This design was run with modified .lib files in place of the original ASAP7 PDK's. Gate delays, capacitances and power were changed (see the excerpt below), so these are not the results of the original ASAP7. The PDK's .lef, .gds and wire RC files are unchanged.

$ cat config.mk
export PLATFORM = asap7
export DESIGN_NAME = ln_bwd_scheduler
export DESIGN_NICKNAME = d
export VERILOG_FILES = /design/src/rtl/ln_bwd_scheduler.sv
export SDC_FILE = /design/constraint.sdc
export NUM_CORES = 1
export LEC_CHECK = 0
export ABC_AREA = 0
export BC_NLDM_LIB_FILES = /design/modified/asap7sc7p5t_AO_RVT_FF_nldm_211120.lib /design/modified/asap7sc7p5t_INVBUF_RVT_FF_nldm_220122.lib /design/modified/asap7sc7p5t_OA_RVT_FF_nldm_211120.lib /design/modified/asap7sc7p5t_SIMPLE_RVT_FF_nldm_211120.lib /design/modified/asap7sc7p5t_SEQ_RVT_FF_nldm_220123.lib
export BUFFER_PORTS_ARGS = -buffer_cell BUFx2_ASAP7_75t_R
export CAP_MARGIN = 0
export CORE_ASPECT_RATIO = 1.5
export CORE_MARGIN = 1.5
export CORE_UTILIZATION = 45
export CORNER = BC
export CTS_CLUSTER_SIZE = 14
export DETAILED_ROUTE_END_ITERATION = 10
export PLACE_DENSITY = 0.74
export SLEW_MARGIN = 20
export SYNTH_ARGS = -nofsm -noshare
export SYNTH_HDL_FRONTEND = slang
export SYNTH_SLANG_ARGS = --single-unit
$ cat constraint.sdc
# times in ps, capacitances in fF
create_clock -name clk_i -period 370 [get_ports clk_i]
set_clock_uncertainty 10 [all_clocks]
set_input_delay 74 -clock clk_i [delete_from_list [all_inputs] [get_ports clk_i]]
set_output_delay 74 -clock clk_i [all_outputs]
set_load 0.5 [all_outputs]
$ cat src/rtl/ln_bwd_scheduler.sv
// rtl/ln_bwd_scheduler.sv - per-row handshake sequencer for the layer-norm backward unit
// Walks a tile row by row (fetch, launch, wait, write dX, release) and sums dgamma/dbeta with saturation.
module ln_bwd_scheduler #(
  parameter int IL      = 4,
  parameter int FL      = 16,
  parameter int ROWS_W  = 8,
  parameter int TIMEOUT = 1024
) (
  input  logic                 clk_i,
  input  logic                 reset_i,
  input  logic                 start_i,
  input  logic [ROWS_W-1:0]    num_rows_i,
  input  logic                 abort_i,
  output logic                 row_req_o,
  output logic [ROWS_W-1:0]    row_idx_o,
  input  logic                 row_valid_i,
  output logic                 bwd_input_ready_o,
  output logic                 bwd_output_taken_o,
  input  logic [1:0]           bwd_state_i,
  input  logic [IL+FL-1:0]     bwd_dgamma_i,
  input  logic [IL+FL-1:0]     bwd_dbeta_i,
  output logic                 dx_we_o,
  input  logic                 dx_ack_i,
  output logic [IL+FL-1:0]     dgamma_acc_o,
  output logic [IL+FL-1:0]     dbeta_acc_o,
  output logic                 busy_o,
  output logic                 done_o,
  output logic                 err_o
);

  localparam int W     = IL + FL;
  localparam int CNT_W = $clog2(TIMEOUT + 1);

  localparam logic [W-1:0]     SAT_MAX  = {1'b0, {(W-1){1'b1}}};
  localparam logic [W-1:0]     SAT_MIN  = {1'b1, {(W-1){1'b0}}};
  localparam logic [CNT_W-1:0] CNT_LAST = CNT_W'(TIMEOUT - 1);

  localparam logic [2:0] S_IDLE    = 3'd0;
  localparam logic [2:0] S_FETCH   = 3'd1;
  localparam logic [2:0] S_LAUNCH  = 3'd2;
  localparam logic [2:0] S_WAIT    = 3'd3;
  localparam logic [2:0] S_WRITE   = 3'd4;
  localparam logic [2:0] S_RELEASE = 3'd5;
  localparam logic [2:0] S_DONE    = 3'd6;

  localparam logic [1:0] UNIT_IDLE = 2'b00;
  localparam logic [1:0] UNIT_HELD = 2'b10;

  logic [2:0]        state_q, state_d;
  logic [ROWS_W-1:0] num_rows_q, num_rows_d;
  logic [ROWS_W-1:0] row_idx_q, row_idx_d;
  logic [CNT_W-1:0]  cnt_q, cnt_d;
  logic [W-1:0]      dgamma_q, dgamma_d;
  logic [W-1:0]      dbeta_q, dbeta_d;
  logic              abort_q, abort_d;
  logic              err_q, err_d;
  logic              taken_q, taken_d;
  logic              abort_now;
  logic              last_row;

  // Sign-extend by one bit; a disagreement between the top two sum bits means overflow.
  function automatic logic [W-1:0] sat_add(input logic [W-1:0] a, input logic [W-1:0] b);
    logic [W:0] s;
    s = {a[W-1], a} + {b[W-1], b};
    if (s[W] != s[W-1]) sat_add = s[W] ? SAT_MIN : SAT_MAX;
    else                sat_add = s[W-1:0];
  endfunction

  assign abort_now = abort_q | abort_i;
  assign last_row  = (row_idx_q == num_rows_q - ROWS_W'(1));

  always_comb begin
    state_d    = state_q;
    num_rows_d = num_rows_q;
    row_idx_d  = row_idx_q;
    cnt_d      = cnt_q;
    dgamma_d   = dgamma_q;
    dbeta_d    = dbeta_q;
    abort_d    = abort_q;
    err_d      = err_q;
    taken_d    = taken_q;

    if (state_q != S_IDLE && abort_i) abort_d = 1'b1;

    case (state_q)
      S_IDLE: begin
        if (start_i) begin
          num_rows_d = num_rows_i;
          row_idx_d  = '0;
          dgamma_d   = '0;
          dbeta_d    = '0;
          err_d      = 1'b0;
          abort_d    = 1'b0;
          state_d    = (num_rows_i == '0) ? S_DONE : S_FETCH;
        end
      end
      S_FETCH: begin
        if (row_valid_i && bwd_state_i == UNIT_IDLE) state_d = S_LAUNCH;
      end
      S_LAUNCH: begin
        cnt_d   = '0;
        state_d = S_WAIT;
      end
      S_WAIT: begin
        if (bwd_state_i == UNIT_HELD) begin
          state_d = S_WRITE;
        end else if (cnt_q == CNT_LAST) begin
          err_d   = 1'b1;
          state_d = S_RELEASE;
        end else begin
          cnt_d = cnt_q + CNT_W'(1);
        end
      end
      S_WRITE: begin
        if (dx_ack_i) begin
          dgamma_d = sat_add(dgamma_q, bwd_dgamma_i);
          dbeta_d  = sat_add(dbeta_q, bwd_dbeta_i);
          state_d  = S_RELEASE;
        end
      end
      S_RELEASE: begin
        // taken_q limits the release strobe to the first RELEASE cycle.
        taken_d = 1'b1;
        if (bwd_state_i == UNIT_IDLE) begin
          taken_d = 1'b0;
          if (last_row || abort_now) begin
            err_d   = err_q | abort_now;
            state_d = S_DONE;
          end else begin
            row_idx_d = row_idx_q + ROWS_W'(1);
            state_d   = S_FETCH;
          end
        end
      end
      S_DONE: begin
        abort_d = 1'b0;
        state_d = S_IDLE;
      end
      default: state_d = S_IDLE;
    endcase
  end

  always_ff @(posedge clk_i) begin
    if (!reset_i) begin
      state_q    <= S_IDLE;
      num_rows_q <= '0;
      row_idx_q  <= '0;
      cnt_q      <= '0;
      dgamma_q   <= '0;
      dbeta_q    <= '0;
      abort_q    <= 1'b0;
      err_q      <= 1'b0;
      taken_q    <= 1'b0;
    end else begin
      state_q    <= state_d;
      num_rows_q <= num_rows_d;
      row_idx_q  <= row_idx_d;
      cnt_q      <= cnt_d;
      dgamma_q   <= dgamma_d;
      dbeta_q    <= dbeta_d;
      abort_q    <= abort_d;
      err_q      <= err_d;
      taken_q    <= taken_d;
    end
  end

  assign row_req_o          = (state_q == S_FETCH);
  assign row_idx_o          = row_idx_q;
  assign bwd_input_ready_o  = (state_q == S_LAUNCH);
  assign bwd_output_taken_o = (state_q == S_RELEASE) && !taken_q;
  assign dx_we_o            = (state_q == S_WRITE);
  assign dgamma_acc_o       = dgamma_q;
  assign dbeta_acc_o        = dbeta_q;
  assign busy_o             = (state_q != S_IDLE);
  assign done_o             = (state_q == S_DONE);
  assign err_o              = err_q;

endmodule

$ cat asap7_excerpts/config.mk
# Some lines of asap7/config.mk
# The design's config.mk overrides what is set with ?=.
export DONT_USE_CELLS          = *x1p*_ASAP7* *xp*_ASAP7*
export DONT_USE_CELLS          += SDF* ICG*
export IO_PLACER_H             ?= M4
export IO_PLACER_V             ?= M5
export MIN_ROUTING_LAYER       ?= M2
export MIN_CLK_ROUTING_LAYER   ?= M4
export MAX_ROUTING_LAYER       ?= M7
$ cat asap7_excerpts/tech.lef
# Some lines of asap7/lef/asap7_tech_1x_201209.lef
LAYER M1
  TYPE ROUTING ;
  DIRECTION VERTICAL ;
  PITCH 0.036 ;
  WIDTH 0.018 ;
END M1
LAYER M2
  TYPE ROUTING ;
  DIRECTION HORIZONTAL ;
  WIDTH 0.018 ;
  PITCH 0.045 0.036 ;
END M2
LAYER M3
  TYPE ROUTING ;
  DIRECTION VERTICAL ;
  PITCH 0.036 ;
  WIDTH 0.018 ;
END M3
LAYER M4
  TYPE ROUTING ;
  DIRECTION HORIZONTAL ;
  PITCH 0.048 ;
  WIDTH 0.024 ;
END M4
LAYER M5
  TYPE ROUTING ;
  DIRECTION VERTICAL ;
  PITCH 0.048 ;
  WIDTH 0.024 ;
END M5
LAYER M6
  TYPE ROUTING ;
  DIRECTION HORIZONTAL ;
  PITCH 0.064 ;
  WIDTH 0.032 ;
END M6
LAYER M7
  TYPE ROUTING ;
  DIRECTION VERTICAL ;
  PITCH 0.064 ;
  WIDTH 0.032 ;
  TYPE ROUTING ;
  DIRECTION VERTICAL ;
END M7
# Some lines of asap7/lef/asap7sc7p5t_28_R_1x_220121a.lef
SITE asap7sc7p5t
  CLASS CORE ;
  SIZE 0.054 BY 0.270 ;
END asap7sc7p5t
$ cat asap7_excerpts/setRC.tcl
# Some lines of asap7/setRC.tcl
# Resistance in kohm and capacitance in fF, per um of wire. Final timing uses extracted values instead.
set_layer_rc -layer M2 -resistance 4.62311E-02 -capacitance 1.84542E-01
set_layer_rc -layer M3 -resistance 3.63251E-02 -capacitance 1.53955E-01
set_layer_rc -layer M4 -resistance 2.03083E-02 -capacitance 1.89434E-01
set_layer_rc -layer M5 -resistance 1.93005E-02 -capacitance 1.71593E-01
set_layer_rc -layer M6 -resistance 1.18619E-02 -capacitance 1.76146E-01
set_layer_rc -layer M7 -resistance 1.25311E-02 -capacitance 1.47030E-01
set_wire_rc -signal -resistance 3.23151E-02 -capacitance 1.73323E-01
set_wire_rc -clock -resistance 5.13971E-02 -capacitance 1.44549E-01
$ cat asap7_excerpts/modified/cells.lib
/* Modified .lib (not the original ASAP7 values) */
/* An excerpt, not the whole library; the values are the modified ones that the flow read. Cells:
   for some kinds of gate, the type with the most instances after synthesis of the first run. It
   also covers part of the worst setup path after synthesis of the first run. Some of that path's
   arcs have their delay table, with only the index points near the path's slews and loads. Where
   several tables fit an arc's edges, the slowest sets its delay; tables that set no delay on this
   path are left out. The other tables are samples, cut to their first index points. Units and
   nominal conditions, the same in each file, are given once. Other cells, attributes and tables are
   omitted. */
/* /design/modified/asap7sc7p5t_AO_RVT_FF_nldm_211120.lib (modified) */
library (asap7sc7p5t_AO_RVT_FF_nldm_211120) {
  delay_model : table_lookup;
  capacitive_load_unit (1,ff);
  leakage_power_unit : "1pW";
  time_unit : "1ps";
  voltage_unit : "1V";
  input_threshold_pct_fall : 50;
  input_threshold_pct_rise : 50;
  nom_voltage : 0.77;
  output_threshold_pct_fall : 50;
  output_threshold_pct_rise : 50;
  slew_lower_threshold_pct_fall : 10;
  slew_lower_threshold_pct_rise : 10;
  slew_upper_threshold_pct_fall : 90;
  slew_upper_threshold_pct_rise : 90;
  lu_table_template (delay_template_7x7_x1) {
    variable_1 : input_net_transition;
    variable_2 : total_output_net_capacitance;
  }
  cell (AO21x1_ASAP7_75t_R) {
    area : 0.08748;
    pin (Y) {
      direction : output;
      function : "(A1 * A2) + (B)";
      max_capacitance : 46.08;
      timing () {
        related_pin : "A1";
        timing_sense : positive_unate;
        timing_type : combinational;
        cell_rise (delay_template_7x7_x1) {
          index_1 ("10, 20");
          index_2 ("1.44, 2.88, 5.76");
          values ( \
            "12.8281, 16.1984, 22.5697", \
            "14.0667, 17.4729, 23.877" \
          );
        }
      }
    }
    pin (A1) {
      direction : input;
      capacitance : 0.564207;
    }
    pin (A2) {
      direction : input;
      capacitance : 0.577097;
    }
    pin (B) {
      direction : input;
      capacitance : 0.577361;
    }
  }
  cell (AO32x1_ASAP7_75t_R) {
    area : 0.11664;
    leakage_power () {
      value : 104.554;
    }
    pin (Y) {
      direction : output;
      function : "(A1 * A2 * A3) + (B1 * B2)";
      max_capacitance : 46.08;
    }
    pin (A1) {
      direction : input;
      capacitance : 0.505899;
    }
    pin (A2) {
      direction : input;
      capacitance : 0.427461;
    }
    pin (A3) {
      direction : input;
      capacitance : 0.470878;
    }
    pin (B1) {
      direction : input;
      capacitance : 0.442177;
    }
    pin (B2) {
      direction : input;
      capacitance : 0.403211;
    }
  }
}
/* /design/modified/asap7sc7p5t_INVBUF_RVT_FF_nldm_220122.lib (modified) */
library (asap7sc7p5t_INVBUF_RVT_FF_nldm_211120) {
  lu_table_template (delay_template_7x7_x1) {
    variable_1 : input_net_transition;
    variable_2 : total_output_net_capacitance;
  }
  cell (BUFx2_ASAP7_75t_R) {
    area : 0.0729;
    leakage_power () {
      value : 78.2807;
    }
    pin (Y) {
      direction : output;
      function : "A";
      max_capacitance : 92.16;
    }
    pin (A) {
      direction : input;
      capacitance : 0.617435;
    }
  }
  cell (BUFx3_ASAP7_75t_R) {
    area : 0.08748;
    pin (Y) {
      direction : output;
      function : "A";
      max_capacitance : 92.16;
      timing () {
        related_pin : "A";
        timing_sense : positive_unate;
        timing_type : combinational;
        cell_rise (delay_template_7x7_x1) {
          index_1 ("10, 20, 40, 80");
          index_2 ("11.52, 23.04");
          values ( \
            "24.3498, 35.2508", \
            "27.198, 38.1027", \
            "31.1819, 42.0382", \
            "36.3004, 47.2219" \
          );
        }
      }
    }
    pin (A) {
      direction : input;
      capacitance : 0.742059;
    }
  }
  cell (INVx1_ASAP7_75t_R) {
    area : 0.04374;
    leakage_power () {
      value : 30.9854;
    }
    pin (Y) {
      direction : output;
      function : "!A";
      max_capacitance : 46.08;
      timing () {
        related_pin : "A";
        timing_sense : negative_unate;
        timing_type : combinational;
        cell_fall (delay_template_7x7_x1) {
          index_1 ("5, 10, 20");
          index_2 ("0.72, 1.44");
          values ( \
            "3.05081, 4.14621", \
            "3.84178, 5.15886", \
            "4.83691, 6.60413" \
          );
        }
      }
    }
    pin (A) {
      direction : input;
      capacitance : 0.635856;
    }
  }
}
/* /design/modified/asap7sc7p5t_OA_RVT_FF_nldm_211120.lib (modified) */
library (asap7sc7p5t_OA_RVT_FF_nldm_211120) {
  lu_table_template (delay_template_7x7_x1) {
    variable_1 : input_net_transition;
    variable_2 : total_output_net_capacitance;
  }
  cell (OA21x2_ASAP7_75t_R) {
    area : 0.10206;
    leakage_power () {
      value : 179.957;
    }
    pin (Y) {
      direction : output;
      function : "(A1 * B) + (A2 * B)";
      max_capacitance : 92.16;
    }
    pin (A1) {
      direction : input;
      capacitance : 0.674009;
    }
    pin (A2) {
      direction : input;
      capacitance : 0.706854;
    }
    pin (B) {
      direction : input;
      capacitance : 0.69359;
    }
  }
  cell (OAI21x1_ASAP7_75t_R) {
    area : 0.11664;
    pin (Y) {
      direction : output;
      function : "(!A1 * !A2) + (!B)";
      max_capacitance : 46.08;
      timing () {
        related_pin : "B";
        timing_sense : negative_unate;
        timing_type : combinational;
        when : "(!A1 * A2)";
        cell_fall (delay_template_7x7_x1) {
          index_1 ("20, 40");
          index_2 ("0.72, 1.44");
          values ( \
            "6.57556, 7.98245", \
            "8.23154, 10.0683" \
          );
        }
      }
    }
    pin (A1) {
      direction : input;
      capacitance : 1.35074;
    }
    pin (A2) {
      direction : input;
      capacitance : 1.17602;
    }
    pin (B) {
      direction : input;
      capacitance : 1.50299;
    }
  }
}
/* /design/modified/asap7sc7p5t_SIMPLE_RVT_FF_nldm_211120.lib (modified) */
library (asap7sc7p5t_SIMPLE_RVT_FF_nldm_250407) {
  lu_table_template (delay_template_7x7) {
    variable_1 : input_net_transition;
    variable_2 : total_output_net_capacitance;
  }
  power_lut_template (power_template_7x7) {
    variable_1 : input_transition_time;
    variable_2 : total_output_net_capacitance;
  }
  cell (AND2x2_ASAP7_75t_R) {
    area : 0.08748;
    cell_leakage_power : 77.6811;
    leakage_power () {
      value : 77.6811;
    }
    pin (Y) {
      direction : output;
      function : "(A * B)";
      max_capacitance : 92.16;
      timing () {
        related_pin : "B";
        timing_sense : positive_unate;
        timing_type : combinational;
        cell_fall (delay_template_7x7) {
          index_1 ("5, 10");
          index_2 ("1.44, 2.88");
          values ( \
            "9.3327, 10.8356", \
            "10.4329, 11.936" \
          );
        }
      }
      internal_power () {
        related_pin : "B";
        rise_power (power_template_7x7) {
          index_1 ("5, 10");
          index_2 ("1.44, 2.88, 5.76");
          values ( \
            "0.808464, 0.835461, 0.861447", \
            "0.796239, 0.819837, 0.848452" \
          );
        }
      }
    }
    pin (A) {
      direction : input;
      capacitance : 0.452422;
    }
    pin (B) {
      direction : input;
      capacitance : 0.461609;
    }
  }
  cell (FAx1_ASAP7_75t_R) {
    area : 0.20412;
    pin (CON) {
      direction : output;
      function : "(!A * !B) + (!A * !CI) + (!B * !CI)";
      max_capacitance : 46.08;
    }
    pin (SN) {
      direction : output;
      function : "(A * B * !CI) + (A * !B * CI) + (!A * B * CI) + (!A * !B * !CI)";
      max_capacitance : 46.08;
      timing () {
        related_pin : "CI";
        timing_sense : positive_unate;
        timing_type : combinational;
        when : "(!A * B)";
        cell_fall (delay_template_7x7) {
          index_1 ("10, 20, 40");
          index_2 ("1.44, 2.88");
          values ( \
            "24.6716, 36.7848", \
            "26.6693, 38.8321", \
            "30.5551, 42.9749" \
          );
        }
      }
    }
    pin (A) {
      direction : input;
      capacitance : 2.08415;
    }
    pin (B) {
      direction : input;
      capacitance : 2.28682;
    }
    pin (CI) {
      direction : input;
      capacitance : 1.68432;
    }
  }
  cell (MAJx2_ASAP7_75t_R) {
    area : 0.13122;
    cell_leakage_power : 211.813;
    leakage_power () {
      value : 211.813;
    }
    pin (Y) {
      direction : output;
      function : "(A * B) + (A * C) + (B * C)";
      max_capacitance : 92.16;
    }
    pin (A) {
      direction : input;
      capacitance : 0.673291;
    }
    pin (B) {
      direction : input;
      capacitance : 1.27571;
    }
    pin (C) {
      direction : input;
      capacitance : 1.0986;
    }
  }
  cell (NAND2x1_ASAP7_75t_R) {
    area : 0.08748;
    cell_leakage_power : 85.4367;
    leakage_power () {
      value : 85.4367;
    }
    pin (Y) {
      direction : output;
      function : "(!A) + (!B)";
      max_capacitance : 46.08;
      timing () {
        related_pin : "B";
        timing_sense : negative_unate;
        timing_type : combinational;
        cell_rise (delay_template_7x7) {
          index_1 ("10, 20, 40");
          index_2 ("5.76, 11.52");
          values ( \
            "15.7895, 26.9044", \
            "18.2634, 29.4186", \
            "23.2771, 34.4946" \
          );
        }
      }
    }
    pin (A) {
      direction : input;
      capacitance : 0.895553;
    }
    pin (B) {
      direction : input;
      capacitance : 0.896856;
    }
  }
  cell (NOR2x1_ASAP7_75t_R) {
    area : 0.08748;
    cell_leakage_power : 78.9014;
    leakage_power () {
      value : 78.9014;
    }
    pin (Y) {
      direction : output;
      function : "(!A * !B)";
      max_capacitance : 46.08;
      timing () {
        related_pin : "A";
        timing_sense : negative_unate;
        timing_type : combinational;
        cell_rise (delay_template_7x7) {
          index_1 ("5, 10");
          index_2 ("0.72, 1.44, 2.88");
          values ( \
            "6.52121, 8.33682, 11.8879", \
            "7.69256, 9.56612, 13.135" \
          );
        }
      }
    }
    pin (A) {
      direction : input;
      capacitance : 1.11123;
    }
    pin (B) {
      direction : input;
      capacitance : 1.12627;
    }
  }
  cell (OR3x1_ASAP7_75t_R) {
    area : 0.08748;
    cell_leakage_power : 70.6225;
    leakage_power () {
      value : 70.6225;
    }
    pin (Y) {
      direction : output;
      function : "(A) + (B) + (C)";
      max_capacitance : 46.08;
      timing () {
        related_pin : "C";
        timing_sense : positive_unate;
        timing_type : combinational;
        cell_fall (delay_template_7x7) {
          index_1 ("5, 10, 20");
          index_2 ("1.44, 2.88, 5.76");
          values ( \
            "22.3152, 26.5745, 33.9556", \
            "23.1986, 27.4568, 34.8433", \
            "24.8895, 29.1497, 36.5426" \
          );
        }
      }
    }
    pin (A) {
      direction : input;
      capacitance : 0.614473;
    }
    pin (B) {
      direction : input;
      capacitance : 0.576396;
    }
    pin (C) {
      direction : input;
      capacitance : 0.607492;
    }
  }
  cell (XNOR2x2_ASAP7_75t_R) {
    area : 0.16038;
    cell_leakage_power : 140.472;
    leakage_power () {
      value : 140.472;
    }
    pin (Y) {
      direction : output;
      function : "(A * B) + (!A * !B)";
      max_capacitance : 92.16;
      timing () {
        related_pin : "A";
        timing_sense : non_unate;
        timing_type : combinational;
        cell_rise (delay_template_7x7) {
          index_1 ("5, 10, 20");
          index_2 ("1.44, 2.88");
          values ( \
            "12.2338, 13.5716", \
            "12.9155, 14.2565", \
            "14.1086, 15.4479" \
          );
        }
      }
      internal_power () {
        related_pin : "B";
        rise_power (power_template_7x7) {
          index_1 ("5, 10");
          index_2 ("1.44, 2.88");
          values ( \
            "1.29407, 1.31449", \
            "1.28171, 1.30091" \
          );
        }
      }
    }
    pin (A) {
      direction : input;
      capacitance : 0.76839;
    }
    pin (B) {
      direction : input;
      capacitance : 0.720181;
    }
  }
}
/* /design/modified/asap7sc7p5t_SEQ_RVT_FF_nldm_220123.lib (modified) */
library (asap7sc7p5t_SEQ_RVT_FF_nldm_220123) {
  lu_table_template (delay_template_7x7) {
    variable_1 : input_net_transition;
    variable_2 : total_output_net_capacitance;
  }
  power_lut_template (passive_power_template_7x1) {
    variable_1 : input_transition_time;
  }
  cell (DFFHQNx1_ASAP7_75t_R) {
    area : 0.2916;
    leakage_power () {
      value : 212.484;
    }
    pin (QN) {
      direction : output;
      function : "IQN";
      max_capacitance : 46.08;
      timing () {
        related_pin : "CLK";
        timing_sense : non_unate;
        timing_type : rising_edge;
        cell_rise (delay_template_7x7) {
          index_1 ("5, 10");
          index_2 ("0.72, 1.44");
          values ( \
            "30.717, 33.7484", \
            "32.1483, 35.1436" \
          );
        }
      }
    }
    pin (CLK) {
      direction : input;
      capacitance : 0.490689;
      internal_power () {
        when : "(!D * !QN)";
        fall_power (passive_power_template_7x1) {
          index_1 ("5, 10");
          values ( \
            "1.2336, 1.22364" \
          );
        }
      }
    }
    pin (D) {
      direction : input;
      capacitance : 0.584069;
    }
    ff (IQN,IQNN) {
      clocked_on : "CLK";
      next_state : "!D";
    }
  }
}
Results with the modified .lib:
# The excerpt's cells in the synthesized netlist of the first run
[synth_cells_by_type] lib_cell="INVx1" count=91 total_area_um2=3.980
[synth_cells_by_type] lib_cell="DFFHQNx1" count=73 total_area_um2=21.287
[synth_cells_by_type] lib_cell="XNOR2x2" count=67 total_area_um2=10.745
[synth_cells_by_type] lib_cell="AND2x2" count=58 total_area_um2=5.074
[synth_cells_by_type] lib_cell="NAND2x1" count=41 total_area_um2=3.587
[synth_cells_by_type] lib_cell="AO32x1" count=36 total_area_um2=4.199
[synth_cells_by_type] lib_cell="AO21x1" count=35 total_area_um2=3.062
[synth_cells_by_type] lib_cell="OA21x2" count=33 total_area_um2=3.368
[synth_cells_by_type] lib_cell="NOR2x1" count=28 total_area_um2=2.449
[synth_cells_by_type] lib_cell="BUFx2" count=28 total_area_um2=2.041
[synth_cells_by_type] lib_cell="MAJx2" count=26 total_area_um2=3.412
[synth_cells_by_type] lib_cell="OAI21x1" count=22 total_area_um2=2.566
[synth_cells_by_type] lib_cell="OR3x1" count=21 total_area_um2=1.837
[synth_cells_by_type] lib_cell="FAx1" count=4 total_area_um2=0.816
[synth_cells_by_type] lib_cell="BUFx3" count=1 total_area_um2=0.087
[synth_cells_by_type] lib_cell="other types (22)" count=175 total_area_um2=20.456
[synth_cells_by_type] lib_cell="all cells" count=739 total_area_um2=88.967

# Slew, load and delay along the worst setup path after synthesis of the first run
# No wires, ideal clock.
[synth_path_start] kind="input port to flip-flop" port_arrival_ps=74.0
[synth_path_arcs] lib_cell="INVx1" arc="A -> Y" edges="rise -> fall" input_transition_ps=0.0 load_fF=1.13 arc_delay_ps=2.8 out_arrival_ps=76.8
[synth_path_arcs] lib_cell="OA211x2" arc="B -> Y" edges="fall -> fall" input_transition_ps=4.0 load_fF=0.61 arc_delay_ps=16.0 out_arrival_ps=92.8
[synth_path_arcs] lib_cell="OR3x1" arc="C -> Y" edges="fall -> fall" input_transition_ps=6.2 load_fF=2.04 arc_delay_ps=24.3 out_arrival_ps=117.1
[synth_path_arcs] lib_cell="OAI21x1" arc="A1 -> Y" edges="fall -> rise" input_transition_ps=15.0 load_fF=1.28 arc_delay_ps=8.2 out_arrival_ps=125.3
[synth_path_arcs] lib_cell="AO21x1" arc="A1 -> Y" edges="rise -> rise" input_transition_ps=10.3 load_fF=1.89 arc_delay_ps=13.9 out_arrival_ps=139.2
[synth_path_arcs] lib_cell="AO21x1" arc="A1 -> Y" edges="rise -> rise" input_transition_ps=11.9 load_fF=2.99 arc_delay_ps=16.7 out_arrival_ps=155.9
[synth_path_arcs] lib_cell="AOI21x1" arc="A1 -> Y" edges="rise -> fall" input_transition_ps=17.1 load_fF=1.68 arc_delay_ps=9.6 out_arrival_ps=165.5
[synth_path_arcs] lib_cell="FAx1" arc="CI -> SN" edges="fall -> fall" input_transition_ps=12.1 load_fF=1.78 arc_delay_ps=28.0 out_arrival_ps=193.5
[synth_path_arcs] lib_cell="NAND2x1" arc="B -> Y" edges="fall -> rise" input_transition_ps=21.8 load_fF=6.75 arc_delay_ps=20.6 out_arrival_ps=214.1
[synth_path_arcs] lib_cell="BUFx3" arc="A -> Y" edges="rise -> rise" input_transition_ps=33.8 load_fF=14.08 arc_delay_ps=32.4 out_arrival_ps=246.5
[synth_path_arcs] lib_cell="OAI21x1" arc="B -> Y" edges="rise -> fall" input_transition_ps=33.3 load_fF=0.47 arc_delay_ps=7.1 out_arrival_ps=253.6
[synth_path_arcs] lib_cell="AO32x1" arc="A3 -> Y" edges="fall -> fall" input_transition_ps=8.3 load_fF=0.46 arc_delay_ps=18.0 out_arrival_ps=271.6
[synth_path_arcs] lib_cell="AND2x2" arc="B -> Y" edges="fall -> fall" input_transition_ps=6.2 load_fF=0.58 arc_delay_ps=8.7 out_arrival_ps=280.3
[synth_path_end] arrival_time_ps=280.3 required_ps=356.0 setup_slack_ps=75.7

Results with the modified .lib:
==> results of run 1 <==
sequential cells by signal, indices dropped and copies added (netlist names), 3 cells and up:
signal	count
num_rows_q	8
cnt_q	11
row_idx_o	8
dbeta_acc_o	20
state_q	3
dgamma_acc_o	20
power groups by stage:
stage / clock (mW) / combinational, mW / sequential, mW
5_1_grt: 0.270 / 0.462 / 0.590
3_3_place_gp: 0 / 0.442 / 0.609
4_1_cts: 0.262 / 0.444 / 0.589
6_report: 0.260 / 0.443 / 0.589
2_1_floorplan: 0 / 0.389 / 0.605
3_5_place_dp: 0 / 0.442 / 0.609
through the flow:
stage	cells	setup WS, ps	hold slack, ps
after floorplan	739	75.7	20.4
after global placement	949	44.1	20.9
after detailed placement	949	41.0	21.1
after CTS	965	84.4	21.4
after global routing	965	74.0	22.0
final	965	84.0	21.3
kinds of logic after synthesis:
group | share of synthesized area, %
XOR/XNOR | 14.2
adder cells (fa/ha/maj) | 4.75
AND/OR/NAND/NOR | 23.7
buffers and inverters | 7.03
flip-flops | 23.9
AO/OA/AOI/OAI | 26.3
placed cells by master, fill, tap and decap left out, types with 19 or more instances in the layout:
master	count
BUFx2	111
INVx1	91
DFFHQNx1	73
XNOR2x2	67
AND2x2	58
AND3x1	46
NAND2x1	41
AO32x1	36
AO21x1	35
OA21x2	33
OA211x2	29
NOR2x1	28
MAJx2	26
OAI21x1	22
OR3x1	21
OR2x2	19
critical path, stage by stage, from the launching register on:
cell	delay, ps
DFFHQNx1	46
OR4x1	40
OR4x1	36
OR3x1	26
OR3x1	24
OA211x2	29
OR2x2	35
OA21x2	14
NOR2x1	6
OA21x2	11
per-layer routing:
layer,vias to the layer above,GRT usage [%]
M6,0,0
M3,313,18.4
M4,54,2.98
M2,3735,15.9
M7,-,0
M5,0,2.01
M1,2763,-
worst max path at each step:
stage	start	to	slack, ps	cells after the start
finish	cnt_q[1]$_SDFFE_PN0P_	cnt_q[7]$_SDFFE_PN0P_	84	9
global route	cnt_q[1]$_SDFFE_PN0P_	cnt_q[7]$_SDFFE_PN0P_	74	9
CTS	cnt_q[1]$_SDFFE_PN0P_	cnt_q[7]$_SDFFE_PN0P_	84	9
detailed placement	bwd_dbeta_i[1]	dbeta_acc_o[3]$_SDFFE_PN0P_	41	13
global placement	bwd_dbeta_i[1]	dbeta_acc_o[4]$_SDFFE_PN0P_	44	13
floorplan	bwd_dbeta_i[1]	dbeta_acc_o[15]$_SDFFE_PN0P_	76	13
final cells by class:
cell class                 count  area share [%]
clock inverter                 3           0.261
tap                          126            3.65
clock buffer                  13            1.57
timing repair buffer         114            8.32
multi-input combinational    545            61.1
inverter                      91            3.96
sequential                    73            21.2
==> results.cfg, run 1 <==
[synthesis]
synth_top_area_share_pct = 23.9
ys.warnings.count = 1
synthFlopType = DFFHQNx1
yosysTopAreaCell = DFFHQNx1
seq_area_frac_synth_pct = 23.9
syn_inst = 739
synth_nets = 799
ys_ff_latch = 73
ys_types = 37
synth_area_leaders = DFFHQNx1, XNOR2x2, AND2x2
synth_common_cells = INVx1, DFFHQNx1, XNOR2x2, AND2x2, AND3x1
yosysMostFrequentCell = INVx1
synthArstFlopShare_pct = 0
syn_area_um2 = 89.0
syn_avg_cell_area_um2 = 0.120

[die]
die_width_um = 14.5
coreArea_um2 = 195
ios = 111
initial_core_util_pct = 45.7
die_h_um = 20.2
die_area_um2 = 293
rows = 63

[min_path]
whs_path_depth = 2
min-delay-start = cnt_q[10]$_SDFFE_PN0P_
hold_class = flop to flop
hold_end = cnt_q[10]$_SDFFE_PN0P_

[drt]
wl_m3_mm = 1.05
route.m4.wl_um = 174
dr.pass1.iters = 4
drcViolationCount = 0
wire_per_inst_um = 2.06
routed.top_layer = M5
wl_mm = 1.99
ant_nets = 0
drt-initial-drc-count = 146
wl_m2_um = 702
routed_via_density = 7.11
dr_total_vias = 6865

[layout]
final_core_util_pct = 51.6
fillers = 1089
drive_above_1_share_pct = 45.5
final_nets = 894
area.growth.synth_to_final_pct = 13.0
multi_input_area_um2 = 61.4
diodes = 0
ff_latch_area_um2 = 21.3
stdcell_area_um2 = 101

[clock_tree]
htreeDepth = 3
cts_max_path_buffers = 2
cts_resized = 0
insertion_delay_ps = 52
clkSinkCount = 73
root_buffer = BUFx4
cts_tree = done
cts_setup_buffers = 0
numCtsBuffers = 9
clkTransAtPathRegs_ps = 18
holdBufCountCts = 0

[global_route]
overflow = 0
gr-usage-all-layers_pct = 8.17
grt_first_pass_wirelength_mm = 3.17
first_global_vias = 6636
grt_max_degree = 49

[critical_path]
cp_max_fo = 13
worstPathArrival_ps = 319
reg2reg_from = cnt_q[1]$_SDFFE_PN0P_
startpoint_type = flop
r2r-end = cnt_q[7]$_SDFFE_PN0P_
worstPathRequired_ps = 403
crit_path_end_kind = flop
reg2regPathDepth = 9
reg2reg_setup_slack_ps = 84
crit_type = flop to flop

[power_and_ir_drop]
p_per_area_nw_per_um2 = 12800
p_leak_nw = 84.0
p_clk_share_pct = 20.2
power_mw = 1.29
pwr-share-comb_pct = 34.3
p_int_uw = 971
switchingPower_uw = 321
ir_drop_uv = 4380
seqPwrFrac_pct = 45.6
p_sw_share_pct = 24.9

[timing]
rsz0062_at_grt = no
worst_pin_slew_ps = 110
min_period_ps = 286
fin_setup_tns_ps = 0
slew_headroom_pct = 65.6
finalCritPeriodShare_pct = 77.3
drv_slew = 0
fmax_ghz = 3.50
hold_viol_final = 0
setup-violations-final = 0

[flow_run]
maxCapViolations = 0

[placement]
place.gp.congestion = 0.552
port_buffers = 110
hpwlAfterDp_mm = 1.55
placed_area_um2 = 98.7

[outcome]
outcome = completed
Power figures use the tool's default switching activity.
==> run 2: changes to the inputs <==
- clock period: 370 -> 268 ps (I/O delays scaled with it)
Results with the modified .lib:
==> run 2 against run 1 <==
  * Cell area rose by 2.2%
  * Critical path depth fell by 7
  * Wire length increased by 1.5%
  * Non-clock buffer count grew 28
  * Combinational power increased by 41%
  * Die area is the same
  * Cell count up 2.9%
  * Sequential share of layout area decreased by 0.47 points
==> results.cfg, run 2 (synthesis gave the netlist of run 1 again) <==
[die]
die_area_um2 = 293
die_width_um = 14.5
die_h_um = 20.2
rows = 63
coreArea_um2 = 195
ios = 111
initial_core_util_pct = 45.7

[timing]
slew_headroom_pct = 72.7
worst_pin_slew_ps = 87.4
rsz0062_at_grt = no
hold_viol_final = 0
fin_setup_tns_ps = 0
setup-violations-final = 0
fmax_ghz = 3.87
min_period_ps = 258
drv_slew = 0
setup_ws_ps = 9.75
finalCritPeriodShare_pct = 96.4

[placement]
place.gp.congestion = 0.554
hpwlAfterDp_mm = 1.57
placedCellCount = 977
place_ws_ps = -9.40
port_buffers = 110

[min_path]
min-delay-start = num_rows_i[6]
hold_class = input pin to flop

[power_and_ir_drop]
p_clk_share_pct = 17.5
p_int_mw = 1.30
p_leak_nw = 86.4
switchingPower_uw = 446
seqPwrFrac_pct = 46.6
p_per_area_nw_per_um2 = 17000
ir_drop_uv = 5790
pwr-share-comb_pct = 35.9
p_sw_share_pct = 25.6

[drt]
dr_total_vias = 7079
wire_per_inst_um = 2.03
routed_via_density = 7.13
drcViolationCount = 0
drt-initial-drc-count = 142
dr.pass1.iters = 4
wl_mm = 2.02
ant_nets = 0

[clock_tree]
clkSinkCount = 73
cts_max_path_buffers = 2
root_buffer = BUFx4
clkTransAtPathRegs_ps = 18
cts_setup_buffers = 0
cts_tree = done
cts_resized = 0
insertion_delay_ps = 53
numCtsBuffers = 9
htreeDepth = 3
holdBufCountCts = 0

[critical_path]
startpoint_type = flop
reg2reg_from = cnt_q[0]$_SDFFE_PN0P_
worstPathArrival_ps = 195
cpMaxStageDelayCell = DFFHQNx1
path_cells = NOR2x1 -> BUFx2
cp_max_fo = 18
cpPeakStageDelay_ps = 59
crit_type = flop to output pin
critPathLaunch = state_q[2]$_SDFFE_PN0P_
worstPathRequired_ps = 204
crit_path_end_kind = output pin

[layout]
mostFrequentLayoutCell = BUFx2
stdcell_count = 993
drive_above_1_share_pct = 47.3
layout_common_cells = BUFx2, INVx1, DFFHQNx1, XNOR2x2, AND2x2
diodes = 0
final_nets = 922
area.growth.synth_to_final_pct = 15.6

[outcome]
outcome = completed

[global_route]
grt_max_degree = 51
grt_first_pass_wirelength_mm = 3.18
first_global_vias = 6676
gr-usage-all-layers_pct = 8.28
overflow = 0

[flow_run]
maxCapViolations = 0
-- run 2: critical path, delay by kind of cell, from the launching register on --
family | cells | cell delay, ps
buffers and inverters | 1 | 30
DFF | 1 | 59
and+or+nand+nor | 1 | 51
-- run 2: final timing paths --
kind	endpoint	slack, ps	depth (start not counted)
min reg2reg	cnt_q[10]$_SDFFE_PN0P_	22	2
min	num_rows_q[6]$_SDFFE_PN0P_	7	2
max reg2reg	cnt_q[9]$_SDFFE_PN0P_	15	9
max	dx_we_o	10	2
-- run 2: cell type report --
cell class / count / area (um^2)
inverters: 91 / 3.98
flip-flops and latches: 73 / 21.3
fillers: 1045 / 91.9
clock buffers: 11 / 1.17
multi-input cells: 545 / 61.4
clock inverters: 5 / 0.365
repair buffers: 142 / 10.9
well taps: 126 / 3.67
-- run 2: through the flow --
step | power [mW] | cell area, um^2 | hold slack, ps | utilization, %
floorplan | 1.37 | 89.0 | 20.5 | -
global placement | 1.46 | 101 | 21.0 | 52.0
detailed placement | 1.46 | 101 | 21.4 | 52.0
CTS | 1.75 | 103 | 4.81 | 52.8
global route | 1.78 | 103 | 3.47 | 52.8
finish | 1.74 | 103 | 7.23 | 52.8
-- run 2: power by group through the flow --
stage | clock (mW) | combinational, mW | sequential, mW
global route | 0.319 | 0.649 | 0.815
finish | 0.305 | 0.626 | 0.813
global placement | 0 | 0.621 | 0.841
floorplan | 0 | 0.537 | 0.835
CTS | 0.307 | 0.625 | 0.814
detailed placement | 0 | 0.623 | 0.841
-- run 2: per-layer routing --
metal / GRT usage [%] / share of wire (%) / routed length (um)
M2: 15.9 / 35 / 712
M3: 18.7 / 53 / 1070
M4: 2.73 / 8.1 / 163
M5: 2.54 / 3.6 / 72
M6: 0 / 0 / 0
M7: 0 / 0 / 0
==> run 3: changes to the inputs <==
- CORE_MARGIN: 1.5 -> 2
- CTS_CLUSTER_DIAMETER: unset -> 25
Results with the modified .lib:
==> run 3 against run 2 <==
  * Clock power is 13% higher
  * Cell count is 0.20% lower
  * Hold slack worse by 0.21 ps
  * Non-clock buffer count is 2 lower
  * Critical path type is now flop to flop
==> results.cfg, run 3 (synthesis gave the netlist of run 1 again) <==
[drt]
ant_nets = 0
dr_total_vias = 7062
routed_via_density = 7.13
wl_mm = 2.07
dr.pass1.iters = 4
drt-initial-drc-count = 139
drcViolationCount = 0
wire_per_inst_um = 2.09

[die]
die_area_um2 = 328
rows = 63
die_width_um = 15.5
ios = 111
coreArea_um2 = 194
initial_core_util_pct = 45.9
die_h_um = 21.2

[clock_tree]
clkSinkCount = 73
cts_max_path_buffers = 2
numCtsBuffers = 9
cts_setup_buffers = 0
cts_tree = done
htreeDepth = 3
clkTransAtPathRegs_ps = 22
insertion_delay_ps = 52
cts_resized = 0
holdBufCountCts = 0
root_buffer = BUFx4

[global_route]
grt_first_pass_wirelength_mm = 3.26
grt_max_degree = 45
first_global_vias = 6653
gr-usage-all-layers_pct = 7.47
overflow = 0

[critical_path]
cp_max_fo = 12
cpLargestDelayFamily = simple AND/OR/NAND/NOR gates
startpoint_type = flop
path_buf_inv = 0
crit_type = flop to flop
crit_path_end_kind = flop
path_cells = OR4x1 -> OR4x1 -> OR3x1 -> OR3x1 -> OA211x2 -> OR2x2 -> OA21x2 -> NOR2x1 -> OA21x2
cpMaxStageDelayCell = DFFHQNx1
worstPathArrival_ps = 287
cpPeakStageDelay_ps = 41
worstPathRequired_ps = 302

[timing]
rsz0062_at_grt = no
slew_headroom_pct = 74.6
finalCritPeriodShare_pct = 94.4
hold_viol_final = 0
whs_ps = 7.02
fmax_ghz = 3.95
setup-violations-final = 0
drv_slew = 0
worst_pin_slew_ps = 81.2
min_period_ps = 253

[outcome]
outcome = completed

[power_and_ir_drop]
ir_drop_uv = 7280
p_leak_nw = 86.5
p_per_area_nw_per_um2 = 17300

[layout]
mostFrequentLayoutCell = BUFx2
final_core_util_pct = 53.1
area.growth.synth_to_final_pct = 15.7
diodes = 0
final_nets = 920
layout_common_cells = BUFx2, INVx1, DFFHQNx1, XNOR2x2, AND2x2
drive_above_1_share_pct = 47.2

[placement]
port_buffers = 110
hpwlAfterDp_mm = 1.65
place.gp.congestion = 0.585

[flow_run]
maxCapViolations = 0

[min_path]
hold_class = input pin to flop
run 3: changes by cell type in the layout (fill, tap and decap cells not counted):
cell | before | now
INVx4 | 0 | 1
BUFx3 | 30 | 28
BUFx12 | 0 | 1
INVx5 | 0 | 1
INVx3 | 5 | 2
INVx6 | 0 | 1
BUFx2 | 111 | 110
run 3: worst paths after layout:
kind                                             start                         end  slack (ps)  cells past startpoint
worst max-delay path             cnt_q[3]$_SDFFE_PN0P_       cnt_q[9]$_SDFFE_PN0P_          15                      9
worst min-delay path                     num_rows_i[5]  num_rows_q[5]$_SDFFE_PN0P_           7                      2
worst max register to register   cnt_q[3]$_SDFFE_PN0P_       cnt_q[9]$_SDFFE_PN0P_          15                      9
worst min register to register  cnt_q[10]$_SDFFE_PN0P_      cnt_q[10]$_SDFFE_PN0P_          22                      2
run 3: routing by layer:
| layer | global-route usage (%) | up-vias | wire, um |
|---|---|---|---|
| M3 | 16.5 | 356 | 1090 |
| M4 | 3.10 | 60 | 209 |
| M1 | - | 2815 | - |
| M7 | 0 | - | 0 |
| M5 | 1.96 | 0 | 52 |
| M2 | 14.5 | 3831 | 719 |
| M6 | 0 | 0 | 0 |
run 3: stage by stage:
stage | cells | total power [mW] | instance area [um^2] | TNS (ps) | worst slack, ps
floorplan | 739 | 1.37 | 89.0 | -0.503 | -0.220
global placement | 975 | 1.46 | 101 | -65.0 | -5.67
detailed placement | 975 | 1.46 | 101 | -94.2 | -7.52
CTS | 991 | 1.79 | 103 | 0 | 16.5
global route | 991 | 1.82 | 103 | 0 | 8.34
finish | 991 | 1.78 | 103 | 0 | 15.1
run 3: layout make-up:
type | count | area, um^2
Clock buffer | 11 | 1.33
Clock inverter | 5 | 0.452
Fill cell | 1089 | 90.9
Inverter | 91 | 3.98
Multi-Input combinational cell | 545 | 61.4
Sequential cell | 73 | 21.3
Tap cell | 126 | 3.67
Timing Repair Buffer | 140 | 10.8
run 3: worst reg2reg max path: stages (launching register included):
cell,delay [ps]
DFFHQNx1,41
OR4x1,29
OR4x1,34
OR3x1,27
OR3x1,24
OA211x2,19
OR2x2,30
OA21x2,15
NOR2x1,6
OA21x2,11
run 3: power breakdown:
part | internal (mW) | switching [mW] | leakage [nW]
Clock | 0.184 | 0.161 | 1.28
Sequential | 0.779 | 0.0327 | 16.9
Combinational | 0.365 | 0.258 | 68.3
